This run uses the IHP SG13G2 PDK with a modified .lib file. The gates' delay, capacitance and power values were changed, so the results differ from those of the original IHP SG13G2. The other PDK files (.lef, .gds, wire RC) are unchanged.

<file path="src/rtl/serial_adder_ctrl_pkg.sv">
// Shared definitions for the bit-serial adder controller: FSM encoding and default width.
package serial_adder_defs;

    localparam int unsigned DEF_WIDTH = 8;

    typedef enum logic [1:0] {
        ST_IDLE = 2'd0,
        ST_RUN  = 2'd1,
        ST_DONE = 2'd2
    } state_t;

endpackage

</file>
<file path="src/rtl/serial_adder_ctrl_fa_cell.sv">
// Combinational 1-bit full adder; the only arithmetic in the serial datapath.
module fa_cell (
    input  logic a,
    input  logic b,
    input  logic c_in,
    output logic sum,
    output logic c_out
);

    assign sum   = a ^ b ^ c_in;
    assign c_out = (a & b) | (c_in & (a ^ b));

endmodule

</file>
<file path="src/rtl/serial_adder_ctrl.sv">
// Bit-serial adder controller: accepts operands, adds LSB-first through one full-adder
// cell over WIDTH cycles, then holds the registered result until the consumer takes it.
module serial_adder_ctrl
    import serial_adder_defs::*;
#(
    parameter int unsigned WIDTH = DEF_WIDTH
) (
    input  logic             clk,
    input  logic             reset_n,
    input  logic             clear,
    input  logic             start_valid,
    output logic             start_ready,
    input  logic [WIDTH-1:0] a_in,
    input  logic [WIDTH-1:0] b_in,
    input  logic             c_in,
    output logic             done_valid,
    input  logic             done_ready,
    output logic [WIDTH-1:0] sum_out,
    output logic             c_out,
    output logic             busy
);

    localparam int unsigned CNT_W = $clog2(WIDTH) + 1;

    state_t           r_state;
    state_t           w_next;
    logic [WIDTH-1:0] r_a_sh;
    logic [WIDTH-1:0] r_b_sh;
    logic [WIDTH-1:0] r_sum_sh;
    logic [WIDTH-1:0] r_sum_out;
    logic [WIDTH-1:0] w_sum_next;
    logic [CNT_W-1:0] r_cnt;
    logic             r_carry;
    logic             r_c_out;
    logic             r_start_ready;
    logic             r_busy;
    logic             r_done_valid;
    logic             w_s;
    logic             w_co;
    logic             w_accept;
    logic             w_step;
    logic             w_last;

    fa_cell u_fa (
        .a     (r_a_sh[0]),
        .b     (r_b_sh[0]),
        .c_in  (r_carry),
        .sum   (w_s),
        .c_out (w_co)
    );

    // clear wins over both a new accept and a RUN step
    assign w_accept   = (r_state == ST_IDLE) && start_valid && !clear;
    assign w_step     = (r_state == ST_RUN) && !clear;
    assign w_last     = w_step && (r_cnt == CNT_W'(WIDTH - 1));
    assign w_sum_next = (r_sum_sh >> 1) | (WIDTH'(w_s) << (WIDTH - 1));

    always_ff @(posedge clk or negedge reset_n) begin
        if (!reset_n) begin
            r_state <= ST_IDLE;
        end else begin
            r_state <= w_next;
        end
    end

    always_comb begin
        w_next = r_state;
        case (r_state)
            ST_IDLE: if (w_accept) w_next = ST_RUN;
            ST_RUN: begin
                if (clear)       w_next = ST_IDLE;
                else if (w_last) w_next = ST_DONE;
            end
            ST_DONE: if (clear || done_ready) w_next = ST_IDLE;
            default: w_next = ST_IDLE;
        endcase
    end

    // Handshake flags track the next state so they line up with r_state
    always_ff @(posedge clk or negedge reset_n) begin
        if (!reset_n) begin
            r_start_ready <= 1'b1;
            r_busy        <= 1'b0;
            r_done_valid  <= 1'b0;
        end else begin
            r_start_ready <= (w_next == ST_IDLE);
            r_busy        <= (w_next == ST_RUN);
            r_done_valid  <= (w_next == ST_DONE);
        end
    end

    always_ff @(posedge clk or negedge reset_n) begin
        if (!reset_n) begin
            r_a_sh    <= '0;
            r_b_sh    <= '0;
            r_sum_sh  <= '0;
            r_carry   <= 1'b0;
            r_cnt     <= '0;
            r_sum_out <= '0;
            r_c_out   <= 1'b0;
        end else if (w_accept) begin
            r_a_sh  <= a_in;
            r_b_sh  <= b_in;
            r_carry <= c_in;
            r_cnt   <= '0;
        end else if (w_step) begin
            r_a_sh   <= r_a_sh >> 1;
            r_b_sh   <= r_b_sh >> 1;
            r_sum_sh <= w_sum_next;
            r_carry  <= w_co;
            r_cnt    <= r_cnt + CNT_W'(1);
            if (w_last) begin
                r_sum_out <= w_sum_next;
                r_c_out   <= w_co;
            end
        end
    end

    assign start_ready = r_start_ready;
    assign busy        = r_busy;
    assign done_valid  = r_done_valid;
    assign sum_out     = r_sum_out;
    assign c_out       = r_c_out;

endmodule

</file>
<file path="config.mk">
export PLATFORM = ihp-sg13g2
export DESIGN_NAME = serial_adder_ctrl
export DESIGN_NICKNAME = d
export VERILOG_FILES = /design/src/rtl/serial_adder_ctrl_pkg.sv /design/src/rtl/serial_adder_ctrl_fa_cell.sv /design/src/rtl/serial_adder_ctrl.sv
export SDC_FILE = /design/constraint.sdc
export NUM_CORES = 1
export LEC_CHECK = 0
export BUFFER_PORTS_ARGS = -buffer_cell sg13g2_buf_2
export CORE_UTILIZATION = 55
export CTS_BUF_LIST = sg13g2_buf_8
export DETAILED_ROUTE_END_ITERATION = 6
export LIB_FILES = /design/modified/sg13g2_stdcell_typ_1p20V_25C.lib
export PLACE_DENSITY = 0.82
export SETUP_SLACK_MARGIN = 0.3
export SYNTH_ARGS = -nofsm -noshare
export SYNTH_HDL_FRONTEND = slang
export SYNTH_SLANG_ARGS = --single-unit
</file>
<file path="constraint.sdc">
create_clock -name clk -period 0.83 [get_ports clk]
set_input_delay 0.166 -clock clk [delete_from_list [all_inputs] [get_ports clk]]
set_output_delay 0.166 -clock clk [all_outputs]
set_load 0.02 [all_outputs]
</file>
<file path="ihp-sg13g2_excerpts/config.mk">
# From ihp-sg13g2/config.mk (excerpt)
# A value set with ?= is a default, which the design's own settings replace.
export DONT_USE_CELLS += \
sg13g2_lgcp_1 \
sg13g2_sighold \
sg13g2_slgcp_1 \
sg13g2_dfrbp_2
export CORE_MARGIN ?= 17.5
export PLACE_DENSITY ?= 0.65
export MIN_ROUTING_LAYER    ?= Metal2
export MAX_ROUTING_LAYER    ?= Metal5
</file>
<file path="ihp-sg13g2_excerpts/tech.lef">
# From ihp-sg13g2/lef/sg13g2_tech.lef (excerpt)
LAYER Metal1
  TYPE ROUTING ;
  DIRECTION HORIZONTAL ;
  PITCH 0.42 ;
  WIDTH 0.16 ;
END Metal1
LAYER Metal2
  TYPE ROUTING ;
  DIRECTION VERTICAL ;
  PITCH 0.48 ;
  WIDTH 0.20 ;
END Metal2
LAYER Metal3
  TYPE ROUTING ;
  DIRECTION HORIZONTAL ;
  PITCH 0.42 ;
  WIDTH 0.20 ;
END Metal3
LAYER Metal4
  TYPE ROUTING ;
  DIRECTION VERTICAL ;
  PITCH 0.48 ;
  WIDTH 0.20 ;
END Metal4
LAYER Metal5
  TYPE ROUTING ;
  DIRECTION HORIZONTAL ;
  PITCH 0.42 ;
  WIDTH 0.20 ;
END Metal5
# From ihp-sg13g2/lef/sg13g2_stdcell.lef (excerpt)
SITE CoreSite
  CLASS CORE ;
  SIZE 0.48 BY 3.78 ;
END CoreSite
</file>
<file path="ihp-sg13g2_excerpts/setRC.tcl">
# From ihp-sg13g2/setRC.tcl (excerpt)
# Resistance in kohm and capacitance in pF, per um of wire. Final timing uses extracted values instead.
set_layer_rc -layer Metal2 -resistance 2.53519E-03 -capacitance 1.69121E-04
set_layer_rc -layer Metal3 -resistance 1.54329E-03 -capacitance 1.82832E-04
set_layer_rc -layer Metal4 -resistance 6.31424E-04 -capacitance 1.66454E-04
set_layer_rc -layer Metal5 -resistance 6.84051E-04 -capacitance 8.57431E-05
set_wire_rc -signal -resistance 2.07259E-03 -capacitance 1.73072E-04
set_wire_rc -clock -resistance 2.48603E-03 -capacitance 1.44812E-04
</file>
<file path="ihp-sg13g2_excerpts/modified/cells.lib">
/* modified .lib (not the original values) */
/* Excerpt of the modified library that the flow read. It holds, for a selection of cell families,
   the type with the most total area after synthesis (run 1). Some cells of the worst setup path
   after synthesis (run 1) are included. Some of that path's arcs have their delay table, with only
   the index points near the path's slews and loads. Of an arc's conditions, only those that set its
   delay on the path are kept. The other tables are samples, cut to their first index points. Other
   cells, attributes and tables are omitted. */
/* /design/modified/sg13g2_stdcell_typ_1p20V_25C.lib (modified) */
library (sg13g2_stdcell_typ_1p20V_25C) {
  delay_model : table_lookup;
  capacitive_load_unit (1,pf);
  leakage_power_unit : "1pW";
  time_unit : "1ns";
  voltage_unit : "1V";
  input_threshold_pct_fall : 50;
  input_threshold_pct_rise : 50;
  nom_voltage : 1.2;
  output_threshold_pct_fall : 50;
  output_threshold_pct_rise : 50;
  slew_lower_threshold_pct_fall : 20;
  slew_lower_threshold_pct_rise : 20;
  slew_upper_threshold_pct_fall : 80;
  slew_upper_threshold_pct_rise : 80;
  power_lut_template (POWER_7x7ds1) {
    variable_1 : input_transition_time;
    variable_2 : total_output_net_capacitance;
  }
  lu_table_template (TIMING_DELAY_7x7ds1) {
    variable_1 : input_net_transition;
    variable_2 : total_output_net_capacitance;
  }
  power_lut_template (passive_POWER_7x1ds1) {
    variable_1 : input_transition_time;
  }
  cell (sg13g2_a22oi_1) {
    area : 10.8486;
    cell_leakage_power : 113.869;
    pin (Y) {
      direction : "output";
      function : "!((A1*A2)+(B1*B2))";
      timing () {
        related_pin : "A1";
        timing_sense : negative_unate;
        timing_type : combinational;
        cell_rise (TIMING_DELAY_7x7ds1) {
          index_1 ("0.0186, 0.0966, 0.174");
          index_2 ("0.001, 0.0234, 0.039");
          values ( \
            "0.0508308, 0.174417, 0.259197", \
            "0.0771063, 0.205725, 0.290855", \
            "0.0927315, 0.231784, 0.317676" \
          );
        }
      }
      internal_power () {
        related_pin : "B2";
        rise_power (POWER_7x7ds1) {
          index_1 ("0.0186, 0.0966, 0.174");
          index_2 ("0.001, 0.0234");
          values ( \
            "0.00191554, 0.00209642", \
            "0.00171952, 0.00192904", \
            "0.00175831, 0.00191467" \
          );
        }
      }
    }
    pin (A1) {
      direction : "input";
      capacitance : 0.0030105;
    }
    pin (A2) {
      direction : "input";
      capacitance : 0.00300282;
    }
    pin (B1) {
      direction : "input";
      capacitance : 0.00294673;
    }
    pin (B2) {
      direction : "input";
      capacitance : 0.00292493;
    }
  }
  cell (sg13g2_and2_1) {
    area : 9.072;
    pin (X) {
      direction : "output";
      function : "(A*B)";
      timing () {
        related_pin : "B";
        timing_sense : positive_unate;
        timing_type : combinational;
        cell_rise (TIMING_DELAY_7x7ds1) {
          index_1 ("0.0186, 0.0966, 0.174");
          index_2 ("0.001, 0.0234");
          values ( \
            "0.0687385, 0.135516", \
            "0.0987285, 0.166272", \
            "0.119174, 0.187879" \
          );
        }
      }
    }
    pin (A) {
      direction : "input";
      capacitance : 0.00264426;
    }
    pin (B) {
      direction : "input";
      capacitance : 0.00263756;
    }
  }
  cell (sg13g2_and3_1) {
    area : 12.7008;
    cell_leakage_power : 142.262;
    pin (X) {
      direction : "output";
      function : "(A*B*C)";
    }
    pin (A) {
      direction : "input";
      capacitance : 0.00263715;
    }
    pin (B) {
      direction : "input";
      capacitance : 0.00261499;
    }
    pin (C) {
      direction : "input";
      capacitance : 0.00262338;
    }
  }
  cell (sg13g2_buf_1) {
    area : 7.2576;
    cell_leakage_power : 91.5631;
    pin (X) {
      direction : "output";
      function : "A";
    }
    pin (A) {
      direction : "input";
      capacitance : 0.00239919;
    }
  }
  cell (sg13g2_buf_4) {
    area : 14.5152;
    pin (X) {
      direction : "output";
      function : "A";
      timing () {
        related_pin : "A";
        timing_sense : positive_unate;
        timing_type : combinational;
        cell_rise (TIMING_DELAY_7x7ds1) {
          index_1 ("0.0186, 0.0966");
          index_2 ("0.001, 0.0936");
          values ( \
            "0.0453521, 0.0937421", \
            "0.0720397, 0.121187" \
          );
        }
      }
    }
    pin (A) {
      direction : "input";
      capacitance : 0.00392428;
    }
  }
  cell (sg13g2_dfrbpq_1) {
    area : 48.9888;
    cell_leakage_power : 234.837;
    pin (Q) {
      direction : "output";
      function : "IQ";
      timing () {
        related_pin : "CLK";
        timing_sense : non_unate;
        timing_type : rising_edge;
        cell_fall (TIMING_DELAY_7x7ds1) {
          index_1 ("0.0186, 0.0966, 0.174");
          index_2 ("0.001, 0.0234, 0.039");
          values ( \
            "0.118799, 0.161021, 0.187673", \
            "0.147758, 0.190077, 0.216834", \
            "0.167226, 0.209522, 0.236251" \
          );
        }
      }
    }
    pin (CLK) {
      direction : "input";
      capacitance : 0.00276968;
      internal_power () {
        rise_power (passive_POWER_7x1ds1) {
          index_1 ("0.0186, 0.0966");
          values ( \
            "0.00718042, 0.00692933" \
          );
        }
      }
    }
    pin (D) {
      direction : "input";
      capacitance : 0.00141962;
    }
    pin (RESET_B) {
      direction : "input";
      capacitance : 0.00508666;
    }
    ff (IQ,IQN) {
      clear : "RESET_B'";
      clocked_on : "CLK";
      next_state : "D";
    }
  }
  cell (sg13g2_inv_1) {
    area : 5.4432;
    cell_leakage_power : 61.1131;
    pin (Y) {
      direction : "output";
      function : "!(A)";
      timing () {
        related_pin : "A";
        timing_sense : negative_unate;
        timing_type : combinational;
        cell_rise (TIMING_DELAY_7x7ds1) {
          index_1 ("0.0186, 0.0966");
          index_2 ("0.001, 0.0234, 0.039");
          values ( \
            "0.0135727, 0.056032, 0.0845704", \
            "0.02629, 0.0840701, 0.113746" \
          );
        }
      }
    }
    pin (A) {
      direction : "input";
      capacitance : 0.00229396;
    }
  }
  cell (sg13g2_mux2_1) {
    area : 18.144;
    cell_leakage_power : 182.291;
    pin (X) {
      direction : "output";
      function : "(!S*A0)+(S*A1)";
      timing () {
        related_pin : "S";
        timing_sense : negative_unate;
        timing_type : combinational;
        when : "(A0 * !A1)";
        cell_fall (TIMING_DELAY_7x7ds1) {
          index_1 ("0.0186, 0.0966, 0.174");
          index_2 ("0.001, 0.0234");
          values ( \
            "0.0734617, 0.108483", \
            "0.0911558, 0.126138", \
            "0.102431, 0.137351" \
          );
        }
      }
      internal_power () {
        related_pin : "S";
        rise_power (POWER_7x7ds1) {
          index_1 ("0.0186, 0.0966");
          index_2 ("0.001, 0.0234");
          values ( \
            "0.0056276, 0.00586357", \
            "0.00557097, 0.00579497" \
          );
        }
      }
    }
    pin (A0) {
      direction : "input";
      capacitance : 0.00280836;
    }
    pin (A1) {
      direction : "input";
      capacitance : 0.00291346;
    }
    pin (S) {
      direction : "input";
      capacitance : 0.00510081;
    }
  }
  cell (sg13g2_nand3_1) {
    area : 9.072;
    cell_leakage_power : 64.5168;
    pin (Y) {
      direction : "output";
      function : "!(A*B*C)";
      timing () {
        related_pin : "A";
        timing_sense : negative_unate;
        timing_type : combinational;
        cell_rise (TIMING_DELAY_7x7ds1) {
          index_1 ("0.0186, 0.0966");
          index_2 ("0.001, 0.0234");
          values ( \
            "0.0245939, 0.0858117", \
            "0.0473224, 0.127073" \
          );
        }
      }
    }
    pin (A) {
      direction : "input";
      capacitance : 0.00279338;
    }
    pin (B) {
      direction : "input";
      capacitance : 0.00291921;
    }
    pin (C) {
      direction : "input";
      capacitance : 0.00288979;
    }
  }
  cell (sg13g2_nor2_1) {
    area : 7.2576;
    cell_leakage_power : 39.8033;
    pin (Y) {
      direction : "output";
      function : "!(A+B)";
    }
    pin (A) {
      direction : "input";
      capacitance : 0.00322312;
    }
    pin (B) {
      direction : "input";
      capacitance : 0.0030942;
    }
  }
  cell (sg13g2_nor2_2) {
    area : 10.8864;
    pin (Y) {
      direction : "output";
      function : "!(A+B)";
      timing () {
        related_pin : "B";
        timing_sense : negative_unate;
        timing_type : combinational;
        cell_rise (TIMING_DELAY_7x7ds1) {
          index_1 ("0.0186, 0.0966, 0.174");
          index_2 ("0.001, 0.0234");
          values ( \
            "0.0177047, 0.0566108", \
            "0.0294034, 0.0759479", \
            "0.0354232, 0.0921194" \
          );
        }
      }
    }
    pin (A) {
      direction : "input";
      capacitance : 0.00615152;
    }
    pin (B) {
      direction : "input";
      capacitance : 0.00594058;
    }
  }
  cell (sg13g2_o21ai_1) {
    area : 9.072;
    cell_leakage_power : 75.984;
    pin (Y) {
      direction : "output";
      function : "!((A1+A2)*B1)";
      timing () {
        related_pin : "A1";
        timing_sense : negative_unate;
        timing_type : combinational;
        cell_rise (TIMING_DELAY_7x7ds1) {
          index_1 ("0.0186, 0.0966, 0.174");
          index_2 ("0.001, 0.0234, 0.039");
          values ( \
            "0.0534732, 0.178902, 0.264787", \
            "0.0762786, 0.204826, 0.290938", \
            "0.0911072, 0.227012, 0.313439" \
          );
        }
      }
    }
    pin (A1) {
      direction : "input";
      capacitance : 0.00252866;
    }
    pin (A2) {
      direction : "input";
      capacitance : 0.00250545;
    }
    pin (B1) {
      direction : "input";
      capacitance : 0.00240722;
    }
  }
  cell (sg13g2_or2_1) {
    area : 9.072;
    cell_leakage_power : 67.788;
    pin (X) {
      direction : "output";
      function : "(A+B)";
      timing () {
        related_pin : "A";
        timing_sense : positive_unate;
        timing_type : combinational;
        cell_fall (TIMING_DELAY_7x7ds1) {
          index_1 ("0.0186, 0.0966");
          index_2 ("0.001, 0.0234");
          values ( \
            "0.0751099, 0.127475", \
            "0.0988913, 0.151922" \
          );
        }
      }
    }
    pin (A) {
      direction : "input";
      capacitance : 0.00249344;
    }
    pin (B) {
      direction : "input";
      capacitance : 0.00232009;
    }
  }
  cell (sg13g2_xnor2_1) {
    area : 14.5152;
    cell_leakage_power : 192.819;
    pin (Y) {
      direction : "output";
      function : "!(A^B)";
      timing () {
        related_pin : "A";
        timing_sense : non_unate;
        timing_type : combinational;
        cell_rise (TIMING_DELAY_7x7ds1) {
          index_1 ("0.0186, 0.0966, 0.174");
          index_2 ("0.001, 0.0234, 0.039");
          values ( \
            "0.0451488, 0.154724, 0.229368", \
            "0.0680084, 0.181424, 0.25637", \
            "0.0822092, 0.204485, 0.280078" \
          );
        }
      }
    }
    pin (A) {
      direction : "input";
      capacitance : 0.00607153;
    }
    pin (B) {
      direction : "input";
      capacitance : 0.00549537;
    }
  }
}
</file>
Results with the modified .lib:
# Word-level counts from Yosys, hierarchy flattened
# Index checks and enable logic that the tools add are counted.
# classes
addsub,1
mul,0
div,0
n_lt_le_gt_ge,0
n_eq_ne,5
shift,0
n_mux,13
n_bitwise,7
reduce_logical,11
# op_table
operator,count
two-way mux 8 bit,4
two-way mux 2 bit,4
two-way mux 4 bit,2
bitwise OR 7 x 8 -> 8 bit,1
one-hot mux 2 bit (3 select lines),1
adder 4 x 1 -> 4 bit (second input constant),1
== test 2 x 1 -> 1 bit (second input constant),2
== test 2 bit (second input constant),2
== test 4 x 3 -> 1 bit (second input constant),1
logical AND 1 bit,4
logical NOT 2 bit,2
AND reduction 3 bit,1
bitwise AND 1 bit,2
two-way mux 1 bit,2
AND reduction 2 bit,1
nonzero test 2 bit,1
bitwise XOR 1 bit,2
logical NOT 1 bit,1
logical OR 1 bit,1
inverter 1 bit,1
bitwise OR 1 bit,1
# totals
ff_bits,43
latch_bits,0
mem_bits_rw,0
romBits,0
input_bits,22
output_inout_bits,12
wordCells,48
mem_count,0

# Depth between registers and ports, before layout
# Gate-level depths: netlist (run 1).
# depth
depth_word,7
depth_mapped,5
ltp_nobuf,4

# Cells and area by module
# A second synthesis (run 1) with hierarchy kept.
# unflattened
cells_unflattened,172
hier_area_um2,3295.0
# modules_own_cells
module,n_inst,cells_per_inst,area_per_inst_um2,seq_area_each_um2
serial_adder_ctrl,1,167,3242.3,1959.6
fa_cell,1,5,52.6,0.0

# Least setup slack after synthesis (run 1)
# OpenSTA, ideal clock, no wires.
# synth_path
path_kind,reg-to-reg
startpoint,"reg, netlist name done_valid"
endpoint,"reg r_c_out, in the netlist c_out"
setup_ps,90
t_arrival_ps,596
t_required_ps,740
setup_slack_ps,145
path_stages_with_launch,6
path_buffers,1
period_less_slack_ps,685
path_cell_list,dfrbpq_1 > or2_1 > nor2_2 > and2_1 > buf_4 > mux2_1
# synth_lines
item,line_no,rtl
"end signal, assigned",serial_adder_ctrl.sv:114,r_c_out <= w_co;
"end, declared",serial_adder_ctrl.sv:34,logic r_c_out;

# Worst setup path in the final report (run 1)
# layout_path
startpoint,reg r_cnt[0]
endpoint,"reg r_sum_out[7], in the netlist sum_out[7]"
# layout_between
elab_chain_len,3
# layout_lines
item,line_no,rtl
"start, declared",serial_adder_ctrl.sv:32,logic [CNT_W-1:0] r_cnt;
"start signal, assigned",serial_adder_ctrl.sv:111,r_cnt <= r_cnt + CNT_W'(1);
== test 4 x 3 -> 1 bit,serial_adder_ctrl.sv:55,assign w_last = w_step && (r_cnt == CNT_W'(WIDTH - 1));
logical AND 1 bit,serial_adder_ctrl.sv:55,
AND reduction 3 bit (no source line),-,
"end signal, assigned",serial_adder_ctrl.sv:113,r_sum_out <= w_sum_next;
"end, declared",serial_adder_ctrl.sv:30,logic [WIDTH-1:0] r_sum_out;
# Every way passes these cells.
# A chain may end at the register's enable or synchronous reset.

# Use of the excerpt's cells after synthesis (run 1)
# synth_cell_usage
cell,count,total_area_um2
dfrbpq_1,40,1959.6
mux2_1,16,290.3
a22oi_1,16,173.6
o21ai_1,18,163.3
inv_1,19,103.4
nor2_1,6,43.5
xnor2_1,3,43.5
nand3_1,3,27.2
buf_1,3,21.8
nor2_2,2,21.8
or2_1,2,18.1
buf_4,1,14.5
and3_1,1,12.7
and2_1,1,9.1
types not in the excerpt (7),17,163.3
all cells,148,3065.7

# Slew, load and delay along the worst setup path after synthesis (run 1)
# OpenSTA, ideal clock, no wires.
# synth_path_start
path_kind,reg-to-reg
launch_clock_arrival_ns,0.0000
# synth_arcs
cell,pins,edges,input_transition_ns,load_cap_pF,cell_delay_ns
dfrbpq_1,CLK->Q,rise->fall,0.0000,0.0362,0.1758
or2_1,A->X,fall->fall,0.0898,0.0152,0.1304
nor2_2,B->Y,fall->rise,0.0515,0.0140,0.0471
and2_1,B->X,rise->rise,0.0454,0.0041,0.0883
buf_4,A->X,rise->rise,0.0308,0.0489,0.0747
mux2_1,S->X,rise->fall,0.0416,0.0014,0.0793
# synth_capture
t_arrival_ns,0.5957
t_required_ns,0.7402
setup_slack_ns,0.1446

Results with the modified .lib:
==> impl_metrics.env, run 1 <==
export IMPL_status="complete, no violations"
export IMPL_antenna_found_initial=0
export IMPL_grt_max_degree=9
export IMPL_synthCells=148
export IMPL_cts_tree="done"
export IMPL_drv_fanout=0
export IMPL_synth_area_leaders="dfrbpq_1 (64%), mux2_1 (9.5%), a22oi_1 (5.7%), o21ai_1 (5.3%), inv_1 (3.4%)"
export IMPL_wl_metal3_mm=2.35
export IMPL_area_growth_pct=30.5
export IMPL_path_clk_slew_ns=0.02
export IMPL_track_usage=0.0681
export IMPL_route_detailed_drc=0
export IMPL_finalWirelength_mm=5.73
export IMPL_max_freq_mhz=1540
export IMPL_wl_per_cell_um=25.0
export IMPL_fin_setup_tns_ns=0
export IMPL_vias_per_cell=6.02
export IMPL_ios=34
export IMPL_synth_area_mm2=0.00307
export IMPL_vdd_drop_max_uv=8120
export IMPL_cts_hold_buf=0
export IMPL_clk_path_buf_depth=2
export IMPL_synth_nets=170
export IMPL_root_buffer="buf_8"
export IMPL_dp_hpwl_mm=3.84
export IMPL_dr_first_iter_drc_count=90
export IMPL_fillers=215
export IMPL_cp_max_fo=8
export IMPL_cellLeakagePower_nw=71.0
export IMPL_place_gp_congestion=0.502
export IMPL_clock_skew_ns=0.00239
export IMPL_cellPowerDensity_mw_per_mm2=925
export IMPL_grt_ovfl_total=0
export IMPL_drive_gt1_frac=0.319
export IMPL_numCtsBuffers=9
export IMPL_grt_pass1_vias=1426
export IMPL_cts_sinks=40
export IMPL_drt_antenna_violating_nets=0
export IMPL_drv_slew=0
export IMPL_rsz0062_at_grt="true"
export IMPL_synthDistinctLibCells=21
export IMPL_crit_type="reg2reg"
export IMPL_grt_pass1_wl_mm=9.03
export IMPL_clock_latency_ns=0.10
export IMPL_seq_area_frac_synth=0.639
export IMPL_io_buffers=33
export IMPL_path_buf_inv=2
export IMPL_yosysWarnings=1
export IMPL_synth_area_per_cell_um2=20.7
export IMPL_finalCriticalPeriod_ns=0.650
export IMPL_worst_pin_slew_ns=0.149
export IMPL_crit_chain="nand3_1, buf_2, nor2_2, and2_2, buf_8, mux2_1"
export IMPL_hp_class="in2reg"
export IMPL_crit_family="simple AND/OR/NAND/NOR gates"
export IMPL_coreArea_mm2=0.00534
export IMPL_arrival_ns=0.66
export IMPL_setup_viol_count_final=0
export IMPL_vias=1378
export IMPL_die_w_um=110
export IMPL_dr_wl_metal4_um=225
export IMPL_die_area_mm2=0.0120
export IMPL_start_util=0.574
export IMPL_netlist_area_leader_share=0.639
export IMPL_rows=19
export IMPL_finalPower_w=0.00370
export IMPL_required_ns=0.84
export IMPL_wl_metal2_mm=3.16
export IMPL_max_cap_violations=0
export IMPL_die_y_um=110
export IMPL_fin_crit_sh=0.783
export IMPL_yosys_register_bits=40
export IMPL_hold_viol_final=0
export IMPL_taps=0
export IMPL_max_stage_delay_ns=0.14
export IMPL_htreeDepth=3
export IMPL_design_final_nets=247
export IMPL_end_kind="flip-flop"
export IMPL_drt_first_pass_iters=4
export IMPL_relSlewSlack=0.941
export IMPL_num_antenna_cells=0
export IMPL_worstSetupStartpointType="flip-flop"
export IMPL_yosysTopAreaCell="dfrbpq_1"
export IMPL_slowest_stage="dfrbpq_2"
[routing by layer]
metal | up-vias | GRT usage | share of wire
Metal1 | 699 | - | -
Metal2 | 647 | 0.191 | 0.55
Metal3 | 32 | 0.0948 | 0.41
Metal4 | 0 | 0 | 0.039
Metal5 | - | 0 | 0
[synth_stat cells]
cell type / instances
a21oi_1: 4
buf_1: 3
o21ai_1: 18
dfrbpq_1: 40
xnor2_1: 3
mux2_1: 16
nor2_1: 6
nor2_2: 2
or2_1: 2
a22oi_1: 16
nand2_1: 3
and3_1: 1
nand2b_1: 1
and2_1: 1
buf_4: 1
nand3_1: 3
nor3_1: 3
inv_1: 19
buf_2: 2
a21o_1: 3
nand3b_1: 1
[report_power, final]
group | switching [W] | internal [W] | total (W)
Sequential | 0.000150 | 0.00200 | 0.00215
Combinational | 0.000214 | 0.000191 | 0.000405
Clock | 0.000499 | 0.000650 | 0.00115
Total | 0.000863 | 0.00284 | 0.00370
[path summary, 6_finish.rpt]
kind / startpoint / endpoint / slack [ns] / cells past startpoint
max reg2reg: r_cnt[0] / sum_out[7] / 0.18 / 6
max: r_cnt[0] / sum_out[7] / 0.18 / 6
min in group asynchronous: reset_n / r_a_sh[3] / 0.22 / 1
min: clear / start_ready / 0.17 / 2
max in group asynchronous: reset_n / busy / 0.43 / 2
min reg2reg: sum_out[3] / sum_out[3] / 0.21 / 1
[sequential cells by signal (all words and copies together), names as in the netlist]
signal	count
r_sum_sh	7
start_ready	1
r_a_sh	8
r_b_sh	8
done_valid	1
r_cnt	4
r_carry	1
sum_out	8
busy	1
c_out	1
[metrics by stage]
stage / std cells / area (um^2) / hold WS (ns) / utilization / setup WS (ns)
after floorplan: 148 / 3090 / 0.201 / - / 0.184
after global placement: 191 / 3460 / 0.208 / 0.647 / 0.0848
after detailed placement: 191 / 3460 / 0.209 / 0.647 / 0.0459
after CTS: 223 / 3870 / 0.156 / 0.724 / 0.189
after global routing: 229 / 4000 / 0.162 / 0.749 / 0.156
final: 229 / 4000 / 0.169 / 0.749 / 0.180
[worst register-to-register path, stage delays in order (launching register included)]
cell	delay [ns]
dfrbpq_2	0.14
nand3_1	0.07
buf_2	0.06
nor2_2	0.03
and2_2	0.11
buf_8	0.06
mux2_1	0.08
[layout make-up]
type | count | area (um^2) | area share
sequential | 40 | 1970 | 0.492
timing repair buffer | 72 | 699 | 0.175
inverter | 19 | 109 | 0.0272
multi-input combinational | 83 | 982 | 0.245
clock buffer | 9 | 212 | 0.0530
clock inverter | 6 | 32.7 | 0.00816
[repair_timing]
action,in CTS,in global routing
resized for setup,14,15
endpoints found under the setup margin,39,41
setup buffers,17,6
pin swaps,9,7
[kinds of logic (layout without fill, tap and decap cells)]
| group | Yosys count | after routing | synth area share |
|---|---|---|---|
| flops | 40 | 40 | 0.639 |
| xor+xnor | 3 | 3 | 0.0142 |
| mux | 16 | 16 | 0.0947 |
| buf+inv | 25 | 106 | 0.0515 |
| compound gates | 41 | 41 | 0.134 |
| simple gates | 23 | 23 | 0.0663 |
[cell usage in the layout, fill, tap and decap left out, drive strengths merged]
cell / instances
buf: 81
dfrbpq: 40
inv: 25
o21ai: 18
a22oi: 16
mux2: 16
nor2: 8
a21oi: 4
nand3: 3
xnor2: 3
a21o: 3
nand2: 3
nor3: 3
or2: 2
nand2b: 1
nand3b: 1
and3: 1
and2: 1
Note: power is estimated with default switching activity, not from simulation.
==> run 2: changes to the inputs <==
Clock period 0.83 ns to 0.8 ns, I/O delays scaled along.
Results with the modified .lib:
==> impl_metrics.env, run 2 (synthesized netlist as in run 1, its figures left out) <==
export IMPL_status="complete, no violations"
export IMPL_max_stage_delay_ns=0.14
export IMPL_clock_latency_ns=0.10
export IMPL_num_antenna_cells=0
export IMPL_die_area_mm2=0.0120
export IMPL_max_cap_violations=0
export IMPL_finalWirelength_mm=6.53
export IMPL_rows=19
export IMPL_wl_per_cell_um=27.7
export IMPL_design_final_nets=255
export IMPL_start_util=0.574
export IMPL_relSlewSlack=0.934
export IMPL_pwr_share_comb=0.118
export IMPL_io_buffers=33
export IMPL_route_detailed_drc=0
export IMPL_cts_sinks=40
export IMPL_htreeDepth=3
export IMPL_multi_input_area_um2=992
export IMPL_path_clk_slew_ns=0.02
export IMPL_final_common_cell="buf_2"
export IMPL_ff_latch_area_mm2=0.00197
export IMPL_fin_area_mm2=0.00419
export IMPL_power_frac_seq=0.572
export IMPL_stdcell_count=236
export IMPL_finalCriticalPeriod_ns=0.699
export IMPL_holdWs_ns=0.174
export IMPL_pwr_share_clk=0.310
export IMPL_crit_chain="nand3_1, nor2_2, buf_1, buf_2, nand3b_1, a21oi_1"
export IMPL_place_gp_congestion=0.517
export IMPL_required_ns=0.79
export IMPL_root_buffer="buf_8"
export IMPL_drt_antenna_violating_nets=0
export IMPL_clock_skew_ns=0.00300
export IMPL_cts_tree="done"
export IMPL_p_switching_w=0.000944
export IMPL_vias=1461
export IMPL_arrival_ns=0.69
export IMPL_clk_path_buf_depth=2
export IMPL_slowest_stage="dfrbpq_2"
export IMPL_vias_per_cell=6.19
export IMPL_drv_slew=0
export IMPL_dp_hpwl_mm=3.91
export IMPL_drive_gt1_frac=0.364
export IMPL_grt_max_degree=9
export IMPL_antenna_found_initial=0
export IMPL_fin_setup_tns_ns=0
export IMPL_rsz0062_at_grt="true"
export IMPL_path_buf_inv=2
export IMPL_cp_max_fo=2
export IMPL_die_w_um=110
export IMPL_die_y_um=110
export IMPL_coreArea_mm2=0.00534
export IMPL_worstSetupStartpointType="flip-flop"
export IMPL_internal_power_w=0.00297
export IMPL_crit_family="simple AND/OR/NAND/NOR gates"
export IMPL_drt_first_pass_iters=4
export IMPL_dr_first_iter_drc_count=148
export IMPL_worst_pin_slew_ns=0.166
export IMPL_ios=34
export IMPL_layout_common_cells="buf_2 (44), dfrbpq_1 (35), inv_1 (23)"
export IMPL_hold_viol_final=0
export IMPL_swShare=0.241
export IMPL_grt_ovfl_total=0
export IMPL_fillers=194
export IMPL_taps=0
export IMPL_grt_pass1_wl_mm=9.14
export IMPL_cellPowerDensity_mw_per_mm2=933
export IMPL_track_usage=0.0692
export IMPL_end_kind="flip-flop"
export IMPL_cts_hold_buf=0
export IMPL_cellLeakagePower_nw=69.9
export IMPL_area_growth_pct=36.8
export IMPL_setup_viol_count_final=0
export IMPL_finalPower_w=0.00391
export IMPL_grt_pass1_vias=1427
export IMPL_dp_cells=191
export IMPL_vdd_drop_max_uv=10200
export IMPL_max_freq_mhz=1430
export IMPL_numCtsBuffers=9
export IMPL_drv_fanout=0
export IMPL_fin_crit_sh=0.874
export IMPL_crit_type="reg2reg"
export IMPL_placed_area_mm2=0.00345
export IMPL_hp_class="in2reg"
==> run 2: worst register-to-register path: cells and delay by family (launching register included) <==
kind                   cells  stage delay [ns]
buffers and inverters      2             0.11
AOI/OAI and AO/OA          1             0.10
and+or+nand+nor            3             0.24
DFF                        1             0.14
==> run 2: through the flow <==
| stage | utilization | worst slack, ns |
|---|---|---|
| floorplan | - | 0.154 |
| global placement | 0.647 | 0.0595 |
| detailed placement | 0.647 | 0.0256 |
| CTS | 0.742 | 0.170 |
| global route | 0.785 | 0.0766 |
| finish | 0.785 | 0.101 |
==> run 2: layout make-up <==
cell class              count  share of cell area
inverters                  19              0.0277
repair buffers             80               0.209
multi-input cells          83               0.237
clock buffers               9              0.0506
flip-flops and latches     40               0.469
clock inverters             5             0.00649
==> run 2: timing repair <==
| action | CTS | global route |
|---|---|---|
| pin swaps | 21 | 24 |
| resized for setup | 21 | 30 |
| setup buffers | 23 | 8 |
| setup endpoints to repair | 39 | 42 |
==> run 2: power groups by stage <==
stage | Combinational [W] | Clock, W | Sequential (W)
5_1_grt | 0.000512 | 0.00131 | 0.00226
2_1_floorplan | 0.000208 | 0 | 0.00220
3_3_place_gp | 0.000319 | 0 | 0.00223
3_5_place_dp | 0.000341 | 0 | 0.00224
6_report | 0.000462 | 0.00121 | 0.00224
4_1_cts | 0.000395 | 0.00121 | 0.00223
==> run 2: layer usage <==
layer   share of wire  vias to the layer above  GRT usage  wire length [um]
Metal1              -                      726          -                 -
Metal3           0.38                       65     0.0960              2490
Metal4          0.084                        0          0               548
Metal5              0                        -          0                 0
Metal2           0.54                      670      0.194              3500
==> run 2: worst paths after layout <==
check / start / slack [ns] / to / cells past startpoint
max: r_cnt[0] / 0.10 / done_valid / 6
min: a_in[6] / 0.17 / r_a_sh[6] / 3
max reg2reg: r_cnt[0] / 0.10 / done_valid / 6
min reg2reg: r_sum_sh[1] / 0.21 / sum_out[0] / 1
max in group asynchronous: reset_n / 0.40 / r_sum_sh[2] / 2
min in group asynchronous: reset_n / 0.21 / r_sum_sh[5] / 1
==> run 3: changes to the inputs <==
Settings changed: ABC_AREA from default to 1, CORE_UTILIZATION 55 to 57, HOLD_SLACK_MARGIN from default to 0.03, PLACE_DENSITY 0.82 to 0.83.
Results with the modified .lib:
==> impl_metrics.env, run 3 <==
export IMPL_synthDistinctLibCells=19
export IMPL_worstSetupStartpointType="flip-flop"
export IMPL_required_ns=0.82
export IMPL_rows=20
export IMPL_synth_area_mm2=0.00350
export IMPL_path_clk_slew_ns=0.02
export IMPL_cellPowerDensity_mw_per_mm2=1150
export IMPL_fillers=197
export IMPL_cellLeakagePower_nw=71.7
export IMPL_dp_hpwl_mm=4.40
export IMPL_hp_class="in2reg"
export IMPL_route_detailed_drc=0
export IMPL_use_metal3=0.104
export IMPL_clock_skew_ns=0.00227
export IMPL_arrival_ns=0.65
export IMPL_fin_setup_tns_ns=0
export IMPL_yosysWarnings=1
export IMPL_taps=0
export IMPL_fin_area_mm2=0.00474
export IMPL_cts_tree="done"
export IMPL_vias_per_cell=5.42
export IMPL_grt_max_degree=9
export IMPL_max_cap_violations=0
export IMPL_ios=34
export IMPL_antenna_found_initial=0
export IMPL_ff_latch_area_mm2=0.00197
export IMPL_wl_per_cell_um=23.4
export IMPL_num_antenna_cells=0
export IMPL_place_gp_congestion=0.458
export IMPL_die_y_um=113
export IMPL_busiest_layer="Metal2"
export IMPL_placed_area_mm2=0.00388
export IMPL_cp_max_fo=8
export IMPL_clk_path_buf_depth=2
export IMPL_synthTopCellsByCount="nor2_1 (79), inv_1 (43), dfrbpq_1 (40)"
export IMPL_status="complete, no violations"
export IMPL_io_buffers=33
export IMPL_timing_rr_start="done_valid"
export IMPL_relSlewSlack=0.941
export IMPL_stdcell_count=317
export IMPL_worst_pin_slew_ns=0.148
export IMPL_numCtsBuffers=9
export IMPL_crit_start="done_valid"
export IMPL_drt_antenna_violating_nets=0
export IMPL_drv_fanout=0
export IMPL_dp_cells=273
export IMPL_ys_dominant_reg_cell="dfrbpq_1"
export IMPL_grt_ovfl_total=0
export IMPL_grt_pass1_vias=1710
export IMPL_synth_nets=251
export IMPL_hold_viol_final=0
export IMPL_max_freq_mhz=1590
export IMPL_yosysTopAreaCell="dfrbpq_1"
export IMPL_setup_viol_count_final=0
export IMPL_min_from="b_in[7]"
export IMPL_synth_area_leaders="dfrbpq_1 (56%), nor2_1 (16%), inv_1 (6.7%), nor2b_1 (5.2%), nor3_1 (4.1%)"
export IMPL_coreArea_mm2=0.00588
export IMPL_cts_sinks=40
export IMPL_finalWirelength_mm=7.40
export IMPL_layout_common_cells="nor2_1 (55), inv_1 (49), dfrbpq_1 (37), buf_2 (37), buf_1 (26)"
export IMPL_synth_area_per_cell_um2=15.3
export IMPL_finalCriticalPeriod_ns=0.630
export IMPL_final_common_cell="nor2_1"
export IMPL_vias=1719
export IMPL_design_final_nets=334
export IMPL_use_metal2=0.222
export IMPL_drv_slew=0
export IMPL_drive_gt1_frac=0.413
export IMPL_netlist_area_leader_share=0.560
export IMPL_synthCells=229
export IMPL_seq_area_frac_synth=0.560
export IMPL_multi_input_area_mm2=0.00138
export IMPL_track_usage=0.0781
export IMPL_rsz0062_at_grt="true"
export IMPL_clock_latency_ns=0.10
export IMPL_root_buffer="buf_8"
export IMPL_fin_crit_sh=0.788
export IMPL_grt_metal4_usage=0.00114
export IMPL_drt_first_pass_iters=4
export IMPL_dr_first_iter_drc_count=117
export IMPL_die_w_um=113
export IMPL_start_util=0.595
export IMPL_end_kind="flip-flop"
export IMPL_vdd_drop_max_uv=8070
export IMPL_die_area_mm2=0.0128
export IMPL_grt_pass1_wl_mm=10.8
export IMPL_area_growth_pct=35.6
export IMPL_yosys_register_bits=40
export IMPL_crit_type="reg2reg"
export IMPL_htreeDepth=3
export IMPL_synth_most_common_cell="nor2_1"
[run 3: cell count changes after synthesis, moves of 3 or more]
cell     previous run  this run
a21o_1              3         0
a22oi_1            16         0
buf_1               3         0
inv_1              19        43
inv_2               0         3
mux2_1             16         0
mux2_2              0         5
nor2_1              6        79
nor2b_1             0        20
nor3_1              3        16
o21ai_1            18         4
xnor2_1             3         0
[run 3: worst paths after layout]
kind	end	slack [ns]	cells past startpoint
max in group asynchronous	r_sum_sh[6]	0.41	2
worst min register to register	sum_out[3]	0.21	2
min in group asynchronous	r_b_sh[0]	0.21	1
worst min-delay path	r_b_sh[7]	0.20	4
worst max register to register	sum_out[6]	0.17	6
worst max-delay path	sum_out[6]	0.17	6
[run 3: metal layers]
metal   wire, um  vias to the layer above
Metal1         -                      884
Metal2      4470                      777
Metal3      2580                       56
Metal4       337                        2
Metal5        22                        -
[run 3: critical path, cell delays in order, from the launching register on]
cell	delay, ns
dfrbpq_2	0.16
nor3_2	0.11
buf_1	0.08
nand2_2	0.06
buf_4	0.07
nor2_1	0.04
nor2_1	0.02
[run 3: cells by family (layout without fill, tap and decap cells)]
kind of cell           after synthesis  in the layout  synth area share
AO/OA/AOI/OAI                        6              6            0.0156
flip-flops                          40             40             0.560
AND/OR/NAND/NOR                    125            125             0.291
buffers and inverters               53            141             0.105
multiplexers                         5              5            0.0285
[run 3: what timing repair did]
item                                    4_1_cts  5_1_grt
endpoints found under the setup margin       38       41
gates resized for setup                      40       33
setup buffers                                19        9
pin swaps                                    11        8
hold buffers                                  0        0
[run 3: area by class of cell]
class,count,share of cell area
clock buffers,9,0.0447
clock inverters,7,0.00803
inverters,47,0.0597
multi-input cells,136,0.291
flip-flops and latches,40,0.414
repair buffers,78,0.182
[run 3: where the power goes]
part           internal (W)  switching (W)  total [W]
sequential          0.00242       0.000263    0.00268
clock              0.000678       0.000565    0.00124
combinational      0.000632       0.000899    0.00153
[run 3: metrics by stage]
step	hold slack (ns)	util	setup slack, ns	total power [W]
after global routing	0.199	0.807	0.131	0.00578
after floorplan	0.193	-	0.247	0.00345
after global placement	0.200	0.661	0.134	0.00380
final	0.200	0.807	0.170	0.00545
after detailed placement	0.205	0.661	0.0908	0.00387
after CTS	0.195	0.765	0.226	0.00526
